## src/rtl/sweep_ctrl.sv

```systemverilog
// sweep_ctrl: sequences an 8-bit up/down counter through triangle sweeps between lo and hi
// Optional feature macro: SWEEP_DWELL_EN (hold DWELL extra cycles at each non-final turnaround)
// Ports:
//   clk, clr            clock (rising edge) and asynchronous active-high reset
//   start, stop         single-cycle sweep request / abort request
//   lo, hi, cycles      bounds and sweep count (0 = continuous), latched on accepted start
//   count               counter output fed back to time turnarounds
//   ld, mode, din       counter load enable, direction (1 = up), load data
//   busy, done, err     not idle, final-sweep-complete pulse, rejected-start pulse
//   sweeps              completed sweeps modulo 16
module sweep_ctrl #(
    parameter int WIDTH = 8,
    parameter int DWELL = 4
) (
    input  logic             clk,
    input  logic             clr,
    input  logic             start,
    input  logic             stop,
    input  logic [WIDTH-1:0] lo,
    input  logic [WIDTH-1:0] hi,
    input  logic [3:0]       cycles,
    input  logic [WIDTH-1:0] count,
    output logic             ld,
    output logic             mode,
    output logic [WIDTH-1:0] din,
    output logic             busy,
    output logic             done,
    output logic             err,
    output logic [3:0]       sweeps
);
`ifdef SWEEP_DWELL_EN
    typedef enum logic [2:0] {IDLE, LOAD, UP, DOWN, HOLD_HI, HOLD_LO} state_t;
    localparam int TW = (DWELL > 1) ? $clog2(DWELL) : 1;
    logic [TW-1:0] tmr, tmr_n;
`else
    typedef enum logic [2:0] {IDLE, LOAD, UP, DOWN} state_t;
    logic unused_dwell;
    assign unused_dwell = (DWELL != 0);
`endif
    state_t state, state_n;
    logic ld_n, mode_n, done_n, err_n;
    logic [WIDTH-1:0] din_n, lo_q, lo_n, hi_q, hi_n;
    logic [3:0] cyc_q, cyc_n, sweeps_n, sw_inc;
    assign sw_inc = sweeps + 4'd1;
    always_ff @(posedge clk or posedge clr) begin
        if (clr) begin
            state  <= IDLE;
            ld     <= 1'b1;
            mode   <= 1'b0;
            din    <= '0;
            busy   <= 1'b0;
            done   <= 1'b0;
            err    <= 1'b0;
            sweeps <= '0;
            lo_q   <= '0;
            hi_q   <= '0;
            cyc_q  <= '0;
`ifdef SWEEP_DWELL_EN
            tmr    <= '0;
`endif
        end else begin
            state  <= state_n;
            ld     <= ld_n;
            mode   <= mode_n;
            din    <= din_n;
            busy   <= (state_n != IDLE);
            done   <= done_n;
            err    <= err_n;
            sweeps <= sweeps_n;
            lo_q   <= lo_n;
            hi_q   <= hi_n;
            cyc_q  <= cyc_n;
`ifdef SWEEP_DWELL_EN
            tmr    <= tmr_n;
`endif
        end
    end
    always_comb begin
        state_n  = state;
        ld_n     = ld;
        mode_n   = mode;
        din_n    = din;
        done_n   = 1'b0;
        err_n    = 1'b0;
        sweeps_n = sweeps;
        lo_n     = lo_q;
        hi_n     = hi_q;
        cyc_n    = cyc_q;
`ifdef SWEEP_DWELL_EN
        tmr_n    = tmr;
`endif
        case (state)
            IDLE: begin
                if (start && !stop) begin
                    if (hi > lo) begin
                        lo_n     = lo;
                        hi_n     = hi;
                        cyc_n    = cycles;
                        sweeps_n = '0;
                        din_n    = lo;
                        state_n  = LOAD;
                    end else begin
                        err_n = 1'b1;
                    end
                end
            end
            LOAD: begin
                if (stop) begin
                    din_n   = lo_q;
                    state_n = IDLE;
                end else begin
                    ld_n    = 1'b0;
                    mode_n  = 1'b1;
                    state_n = UP;
                end
            end
            UP: begin
                // The counter steps on this edge too, so parking at count+1 avoids a step back.
                if (stop) begin
                    ld_n    = 1'b1;
                    din_n   = count + WIDTH'(1);
                    state_n = IDLE;
                end else if (count == hi_q - WIDTH'(1)) begin
`ifdef SWEEP_DWELL_EN
                    if (DWELL > 0) begin
                        ld_n    = 1'b1;
                        din_n   = hi_q;
                        tmr_n   = '0;
                        state_n = HOLD_HI;
                    end else begin
                        mode_n  = 1'b0;
                        state_n = DOWN;
                    end
`else
                    mode_n  = 1'b0;
                    state_n = DOWN;
`endif
                end
            end
            DOWN: begin
                if (stop) begin
                    ld_n    = 1'b1;
                    din_n   = count - WIDTH'(1);
                    state_n = IDLE;
                end else if (count == lo_q + WIDTH'(1)) begin
                    sweeps_n = sw_inc;
                    if (cyc_q != 4'd0 && sw_inc == cyc_q) begin
                        ld_n    = 1'b1;
                        din_n   = lo_q;
                        done_n  = 1'b1;
                        state_n = IDLE;
                    end else begin
`ifdef SWEEP_DWELL_EN
                        if (DWELL > 0) begin
                            ld_n    = 1'b1;
                            din_n   = lo_q;
                            tmr_n   = '0;
                            state_n = HOLD_LO;
                        end else begin
                            mode_n  = 1'b1;
                            state_n = UP;
                        end
`else
                        mode_n  = 1'b1;
                        state_n = UP;
`endif
                    end
                end
            end
`ifdef SWEEP_DWELL_EN
            // ld is still high on the exit edge, so the held value lasts DWELL+1 cycles.
            HOLD_HI: begin
                if (stop) begin
                    state_n = IDLE;
                end else if (tmr == TW'(DWELL - 1)) begin
                    ld_n    = 1'b0;
                    mode_n  = 1'b0;
                    state_n = DOWN;
                end else begin
                    tmr_n = tmr + TW'(1);
                end
            end
            HOLD_LO: begin
                if (stop) begin
                    state_n = IDLE;
                end else if (tmr == TW'(DWELL - 1)) begin
                    ld_n    = 1'b0;
                    mode_n  = 1'b1;
                    state_n = UP;
                end else begin
                    tmr_n = tmr + TW'(1);
                end
            end
`endif
            default: state_n = IDLE;
        endcase
    end
endmodule
```

## config.mk

```make
export PLATFORM = asap7
export DESIGN_NAME = sweep_ctrl
export DESIGN_NICKNAME = d
export VERILOG_FILES = /design/src/rtl/sweep_ctrl.sv
export SDC_FILE = /design/constraint.sdc
export NUM_CORES = 1
export LEC_CHECK = 0
export BUFFER_PORTS_ARGS = -buffer_cell BUFx2_ASAP7_75t_R
export CORE_ASPECT_RATIO = 1.25
export CORE_UTILIZATION = 50
export CORNER = TC
export DETAILED_ROUTE_END_ITERATION = 10
export HOLD_SLACK_MARGIN = 6.0
export PLACE_DENSITY = 0.72
export SYNTH_ARGS = -nofsm -noshare
export SYNTH_HDL_FRONTEND = slang
export SYNTH_SLANG_ARGS = --single-unit
```

## constraint.sdc

```tcl
# times in ps, capacitances in fF
create_clock -name clk -period 396 [get_ports clk]
set_input_delay 79.2 -clock clk [delete_from_list [all_inputs] [get_ports clk]]
set_output_delay 79.2 -clock clk [all_outputs]
set_load 0.5 [all_outputs]
```

==> key figures, run 1 <==
Yosys
  • Unique masters post-synth: 41
  • Share of the synthesized area in compound gates (AO/OA/AOI/OAI): 0.261
  • Top cells by area in the synthesized netlist: DFFASRHQNx1_ASAP7_75t_R 32%, XNOR2x2_ASAP7_75t_R 7.0%, OA21x2_ASAP7_75t_R 6.9%
  • Adder-cell area share of the yosys netlist: 0.00575
  • Cell accounting for the most synthesized area: DFFASRHQNx1_ASAP7_75t_R
  • Post-synth top area share: 0.324
  • Average instance area after synthesis: 0.134 um2
  • Fraction of synthesized cell area in xor and xnor cells: 0.124
  • Synthesized flop and latch total: 39
  • Commonest register cell after synthesis: DFFASRHQNx1_ASAP7_75t_R
  • Sequential cell area fraction in the yosys report: 0.324
  • Simple-gate share of the synthesized area: 0.212
  • Share of flip-flops with an asynchronous set or reset after synthesis: 1.00
  • Top post-synthesis cells by count: 46 x INVx1_ASAP7_75t_R, 39 x DFFASRHQNx1_ASAP7_75t_R, 35 x NAND2x1_ASAP7_75t_R
  • Gate count of the mapped netlist: 341
  • Synth warn: 1
  • Combinational family with the most area after synthesis: compound AO/OA/AOI/OAI gates
  • Most numerous cell in the Yosys netlist: INVx1_ASAP7_75t_R
  • Post-synthesis instance area: 45.7 um2

Worst setup path
  • Biggest cell delay along the critical path: 85 ps
  • Most numerous cell on the critical path: AND4x1_ASAP7_75t_R
  • WS Path Type: reg2reg
  • Reg-to-Reg End: din[4]
  • Worst path slowest cell: DFFASRHQNx1_ASAP7_75t_R
  • Critical path cell sequence: OR3x1, XNOR2x2, XOR2x2, AND4x1, AND4x1, OA21x2, OA22x2
  • Reg2Reg Setup Slack: 35 ps
  • Number of cells on the worst reg-to-reg path: 7
  • Delay-heaviest family, CP: simple AND/OR/NAND/NOR gates
  • Start point of the critical path: sweeps[1]
  • Startpoint class of the critical path: flop
  • Logic depth of the worst path, buffers included: 7
  • Crit path buf inv count: 0
  • Critical path data required time: 433 ps
  • Critical path fanouts, max: 5
  • Startpoint of the worst register-to-register path: sweeps[1]
  • CP arrival: 398 ps
  • Kind of end point of the critical path: flop
  • End point of the critical path: din[4]

Outcome
  • Status: finished clean

Drt
  • M4 routed wirelength: 79 um
  • Drt initial violations: 40
  • Pre-Repair DR Iteration Count: 4
  • M3 wirelength from detailed routing: 459 um
  • WL M2: 312 um
  • Residual DRC: 0
  • Residual antenna-violating net count after detailed routing: 0
  • Routed WL per cell: 1.74 um
  • Vias per cell: 6.51
  • Detailed-route via count: 3301
  • Post-Route WL: 883 um

Global route
  • First-pass GRT wire length: 1410 um
  • Via count of the first global-routing pass: 3112
  • Total routing resource utilization after global routing: 0.0821
  • Maximum number of pins on one net before global-route repair: 32
  • Remaining Overflow, GRT: 0

Timing
  • Setup WS post-layout: 35.1 ps
  • FMAX: 2.77 GHz
  • Unrepaired setup endpoints after global routing: false
  • Final period utilization: 0.911
  • Final Hold Violating Endpoints: 0
  • Summed negative setup slack over all endpoints: 0 ps
  • Measured slew at the worst slew-check pin: 147 ps
  • Max Slew Vio Count: 0
  • Headroom to the max-slew limit: 0.540
  • Final setup violation count: 0
  • Worst setup skew after layout: 5.77 ps
  • Post-layout min period: 361 ps

Cells and area
  • Fill cell instance count of the final layout: 515
  • Post-route cell area: 53.3 um2
  • Number of antenna repair diodes: 0
  • Net count, final: 461
  • Post-synthesis to final-layout area growth: 16.9%
  • Fraction of final layout cells sized beyond drive strength 1: 0.389

CTS
  • Insertion delay to the later sink of the worst-skew pair: 54 ps
  • Post-cts gate resize count: 0
  • Total clock buffers created by CTS: 5
  • Count of hold-fix buffers inserted at cts: 0
  • Clock-pin transition on the worst setup and hold timing paths: 35 ps
  • Clock Path Buffers: 2
  • TritonCTS clock tree: done
  • Number of H-tree levels: 2
  • Clock sink total: 39
  • CTS Root Cell: BUFx2_ASAP7_75t_R
  • Count of buffers added by post-CTS timing repair for setup: 0

Placement
  • Total of buffers placed on input and output ports: 48
  • Post-DP Area: 52.8 um2
  • Placement-stage worst setup slack: 32.2 ps
  • Post-detailed-placement half-perimeter wirelength: 742 um
  • Routability congestion estimate: 0.622

Pwr
  • LEAKAGE: 36.7 nW
  • Maximum vdd drop: 2.16 mV
  • Total design power: 0.421 mW
  • Pwr per Cell Area: 7890 mW/mm2

Die
  • Site row count: 39
  • Die Ht: 12.7 um
  • Overall die area: 134 um2
  • Horizontal die dimension: 10.5 um
  • Number of I/O pins: 49
  • Starting utilization of the core area: 0.511
  • Core Area: 89.3 um2

Hold path
  • Path category of the worst min-delay check: in2reg

Run
  • Max Cap Viol: 0
[flip-flops by register name, summed over array words and instances (netlist names)]
signal,cells
din,8
hi_q,8
lo_q,8
cyc_q,4
sweeps,4
state,2
busy,1
done,1
err,1
ld,1
mode,1
[cell type report]
class / count / area (um2) / share of cell area
clock inverter: 1 / 0.0729 / 0.00137
tie: 39 / 1.71 / 0.0320
tap: 78 / 2.27 / 0.0426
timing repair buffer: 57 / 4.40 / 0.0825
sequential: 39 / 14.8 / 0.277
inverter: 48 / 2.16 / 0.0404
multi-input combinational: 239 / 27.5 / 0.516
clock buffer: 6 / 0.437 / 0.00820
[placed cells by master (no fill, tap or decap), types with 2 or more instances in the layout]
cell,n
OAI21x1_ASAP7_75t_R,8
AND4x1_ASAP7_75t_R,9
MAJx2_ASAP7_75t_R,2
XNOR2x1_ASAP7_75t_R,2
XOR2x2_ASAP7_75t_R,13
AND2x2_ASAP7_75t_R,12
AO32x1_ASAP7_75t_R,8
OR2x2_ASAP7_75t_R,7
AO21x1_ASAP7_75t_R,22
AOI211x1_ASAP7_75t_R,3
DFFASRHQNx1_ASAP7_75t_R,39
AO22x1_ASAP7_75t_R,4
OA31x2_ASAP7_75t_R,2
BUFx3_ASAP7_75t_R,7
NAND2x1_ASAP7_75t_R,35
INVx1_ASAP7_75t_R,46
NOR3x1_ASAP7_75t_R,2
TIEHIx1_ASAP7_75t_R,39
OA22x2_ASAP7_75t_R,3
OA21x2_ASAP7_75t_R,31
OAI22x1_ASAP7_75t_R,3
AND3x1_ASAP7_75t_R,13
AO211x2_ASAP7_75t_R,2
AO31x2_ASAP7_75t_R,2
OR4x1_ASAP7_75t_R,6
AO221x1_ASAP7_75t_R,7
BUFx6f_ASAP7_75t_R,2
BUFx2_ASAP7_75t_R,54
OA211x2_ASAP7_75t_R,3
XNOR2x2_ASAP7_75t_R,20
NOR2x1_ASAP7_75t_R,3
OR3x1_ASAP7_75t_R,10
[metrics by stage]
| step | instances | utilization | hold slack [ps] |
|---|---|---|---|
| 3_5_place_dp | 500 | 0.592 | 57.4 |
| 2_1_floorplan | 379 | - | 55.1 |
| 5_1_grt | 507 | 0.598 | 34.0 |
| 4_1_cts | 507 | 0.598 | 37.1 |
| 6_report | 507 | 0.598 | 40.6 |
| 3_3_place_gp | 500 | 0.592 | 57.0 |
[worst min-delay path by stage]
stage,start,depth (start not counted),slack (ps),endpoint
final,cycles[1],2,41,cyc_q[1]
after global routing,cycles[2],2,34,cyc_q[2]
after CTS,cycles[2],2,37,cyc_q[2]
after detailed placement,din[5],1,57,din[5]
after global placement,din[5],1,57,din[5]
after floorplan,din[5],1,55,din[5]
[where the power goes]
| part | switching [mW] | leakage (nW) | internal [mW] | total [mW] |
|---|---|---|---|---|
| registers | 0.0275 | 6.90 | 0.143 | 0.171 |
| clock network | 0.0364 | 0.486 | 0.0164 | 0.0528 |
| logic | 0.0850 | 29.3 | 0.112 | 0.197 |
[kinds of logic after synthesis]
kind of cell / Yosys count
AOI/OAI and AO/OA: 100
buffers and inverters: 62
adders and majority gates: 2
xor gates and xnor gates: 35
DFF: 39
and+or+nand+nor: 102
other: 1
[metal layers]
layer  vias up  GRT usage  share of wire
M6           0          0              0
M1        1314          -              -
M2        1799      0.171           0.35
M3         159      0.174           0.52
M5           0     0.0289          0.036
M4          29     0.0243          0.089
M7           -          0              0
Power figures use the tool's default switching activity.
==> inputs of run 2 (changes only) <==
--- a/config.mk
+++ b/config.mk
@@ -6,12 +6,15 @@
 export NUM_CORES = 1
 export LEC_CHECK = 0
 export BUFFER_PORTS_ARGS = -buffer_cell BUFx2_ASAP7_75t_R
+export CELL_PAD_IN_SITES_DETAIL_PLACEMENT = 0
+export CELL_PAD_IN_SITES_GLOBAL_PLACEMENT = 1
 export CORE_ASPECT_RATIO = 1.25
-export CORE_UTILIZATION = 50
+export CORE_UTILIZATION = 47
 export CORNER = TC
 export DETAILED_ROUTE_END_ITERATION = 10
+export GPL_ROUTABILITY_DRIVEN = 0
 export HOLD_SLACK_MARGIN = 6.0
-export PLACE_DENSITY = 0.72
+export PLACE_DENSITY_LB_ADDON = 0.1
 export SYNTH_ARGS = -nofsm -noshare
 export SYNTH_HDL_FRONTEND = slang
 export SYNTH_SLANG_ARGS = --single-unit
==> key figures, run 2 (synthesis results as in run 1) <==
Outcome
  • Status: finished clean (unchanged)

Cells and area
  • Post-synthesis to final-layout area growth: 17.9% (was 16.9%)
  • Number of antenna repair diodes: 0 (unchanged)
  • Most frequent cells in the layout: 49 x BUFx2_ASAP7_75t_R, 46 x INVx1_ASAP7_75t_R, 39 x DFFASRHQNx1_ASAP7_75t_R, 39 x TIEHIx1_ASAP7_75t_R, 35 x NAND2x1_ASAP7_75t_R (was 54 x BUFx2_ASAP7_75t_R, 46 x INVx1_ASAP7_75t_R, 39 x DFFASRHQNx1_ASAP7_75t_R, 39 x TIEHIx1_ASAP7_75t_R, 35 x NAND2x1_ASAP7_75t_R)
  • Net count, final: 463 (was 461)
  • Filler-free cell count of the finished design: 512 (was 507)
  • Fraction of final layout cells sized beyond drive strength 1: 0.394 (was 0.389)
  • Most frequent standard cell in the layout excluding fill and tap cells: BUFx2_ASAP7_75t_R (unchanged)
  • Top Registers: din x8, hi_q x8, lo_q x8 (unchanged)

Timing
  • Post-layout min period: 357 ps (was 361 ps)
  • Final period utilization: 0.902 (was 0.911)
  • Summed negative setup slack over all endpoints: 0 ps (unchanged)
  • Final Hold Violating Endpoints: 0 (unchanged)
  • Unrepaired setup endpoints after global routing: false (unchanged)
  • Setup WS post-layout: 38.7 ps (was 35.1 ps)
  • FMAX: 2.80 GHz (was 2.77 GHz)
  • Measured slew at the worst slew-check pin: 152 ps (was 147 ps)
  • Worst setup skew after layout: 3.68 ps (was 5.77 ps)
  • Final setup violation count: 0 (unchanged)
  • Headroom to the max-slew limit: 0.526 (was 0.540)
  • Max Slew Vio Count: 0 (unchanged)

Die
  • Overall die area: 141 um2 (was 134 um2)
  • Site row count: 40 (was 39)
  • Number of I/O pins: 49 (unchanged)
  • Starting utilization of the core area: 0.483 (was 0.511)
  • Horizontal die dimension: 10.8 um (was 10.5 um)
  • Die Ht: 13.0 um (was 12.7 um)
  • Core Area: 94.5 um2 (was 89.3 um2)

Global route
  • Remaining Overflow, GRT: 0 (unchanged)
  • First-pass GRT wire length: 1620 um (was 1410 um)
  • Total routing resource utilization after global routing: 0.0942 (was 0.0821)
  • Via count of the first global-routing pass: 3197 (was 3112)
  • Maximum number of pins on one net before global-route repair: 32 (unchanged)

Pwr
  • LEAKAGE: 37.3 nW (was 36.7 nW)
  • Pwr per Cell Area: 8240 mW/mm2 (was 7890 mW/mm2)
  • Maximum vdd drop: 2.40 mV (was 2.16 mV)
  • Total design power: 0.443 mW (was 0.421 mW)

Drt
  • Drt initial violations: 77 (was 40)
  • Detailed-route via count: 3418 (was 3301)
  • Routed WL per cell: 1.97 um (was 1.74 um)
  • Pre-Repair DR Iteration Count: 4 (unchanged)
  • Residual DRC: 0 (unchanged)
  • Residual antenna-violating net count after detailed routing: 0 (unchanged)
  • Post-Route WL: 1010 um (was 883 um)
  • Vias per cell: 6.68 (was 6.51)

Placement
  • Placement-stage worst setup slack: 29.2 ps (was 32.2 ps)
  • Total of buffers placed on input and output ports: 48 (unchanged)
  • Post-detailed-placement half-perimeter wirelength: 829 um (was 742 um)
  • Placed Cells: 504 (was 500)

CTS
  • Clock-pin transition on the worst setup and hold timing paths: 25 ps (was 35 ps)
  • Total clock buffers created by CTS: 5 (unchanged)
  • Clock sink total: 39 (unchanged)
  • TritonCTS clock tree: done (unchanged)
  • Count of hold-fix buffers inserted at cts: 0 (unchanged)
  • Clock Path Buffers: 2 (unchanged)
  • Number of H-tree levels: 2 (unchanged)
  • CTS Root Cell: BUFx4_ASAP7_75t_R (was BUFx2_ASAP7_75t_R)
  • Insertion delay to the later sink of the worst-skew pair: 57 ps (was 54 ps)
  • Post-cts gate resize count: 0 (unchanged)
  • Count of buffers added by post-CTS timing repair for setup: 0 (unchanged)

Run
  • Max Cap Viol: 0 (unchanged)

Worst setup path
  • Startpoint class of the critical path: flop (unchanged)
  • WS Path Type: reg2reg (unchanged)
  • Kind of end point of the critical path: flop (unchanged)
  • Critical path fanouts, max: 5 (unchanged)
  • Critical path data required time: 437 ps (was 433 ps)
  • CP arrival: 398 ps (about the same)

Hold path
  • Path category of the worst min-delay check: in2reg (unchanged)
run 2: critical path, stage by stage, from the launching register on:
cell	delay, ps
DFFASRHQNx1_ASAP7_75t_R	73
OR4x1_ASAP7_75t_R	55
OR3x1_ASAP7_75t_R	35
XNOR2x2_ASAP7_75t_R	30
AND4x1_ASAP7_75t_R	44
AND4x1_ASAP7_75t_R	42
OA21x2_ASAP7_75t_R	35
OA22x2_ASAP7_75t_R	27
run 2: path summary, 6_finish.rpt:
path | startpoint | end | slack (ps) | cells after the start
setup reg to reg | lo_q[1] | din[1] | 39 | 7
max in group asynchronous | clr | ld | 242 | 3
min in group asynchronous | clr | sweeps[2] | 55 | 2
hold / removal | cycles[0] | cyc_q[0] | 42 | 2
hold reg to reg | din[6] | din[6] | 57 | 1
setup / recovery | lo_q[1] | din[1] | 39 | 7
run 2: through the flow:
stage	hold WS [ps]	area, um2	utilization
finish	41.7	53.8	0.569
global route	38.5	53.8	0.569
detailed placement	58.8	53.1	0.562
floorplan	55.1	47.3	-
CTS	40.6	53.8	0.569
global placement	58.4	53.1	0.562
run 2: final cells by class:
class | count | area, um2
tie | 39 | 1.71
fill | 547 | 40.7
timing repair buffer | 59 | 4.58
inverter | 48 | 2.16
multi-input combinational | 239 | 27.5
tap | 80 | 2.33
clock inverter | 2 | 0.146
clock buffer | 6 | 0.583
sequential | 39 | 14.8
run 2: routing by layer:
layer  vias to the layer above  track usage  wire length (um)
M1                        1318            -                 -
M2                        1893        0.207               376
M3                         185        0.204               539
M4                          22       0.0240                74
M5                           0       0.0225                20
M6                           0            0                 0
M7                           -            0                 0
run 2: power by group:
group	switching (mW)	internal [mW]	leakage [nW]	total, mW
Clock	0.0398	0.0274	0.819	0.0672
Combinational	0.0915	0.114	29.6	0.206
Sequential	0.0264	0.144	6.90	0.170
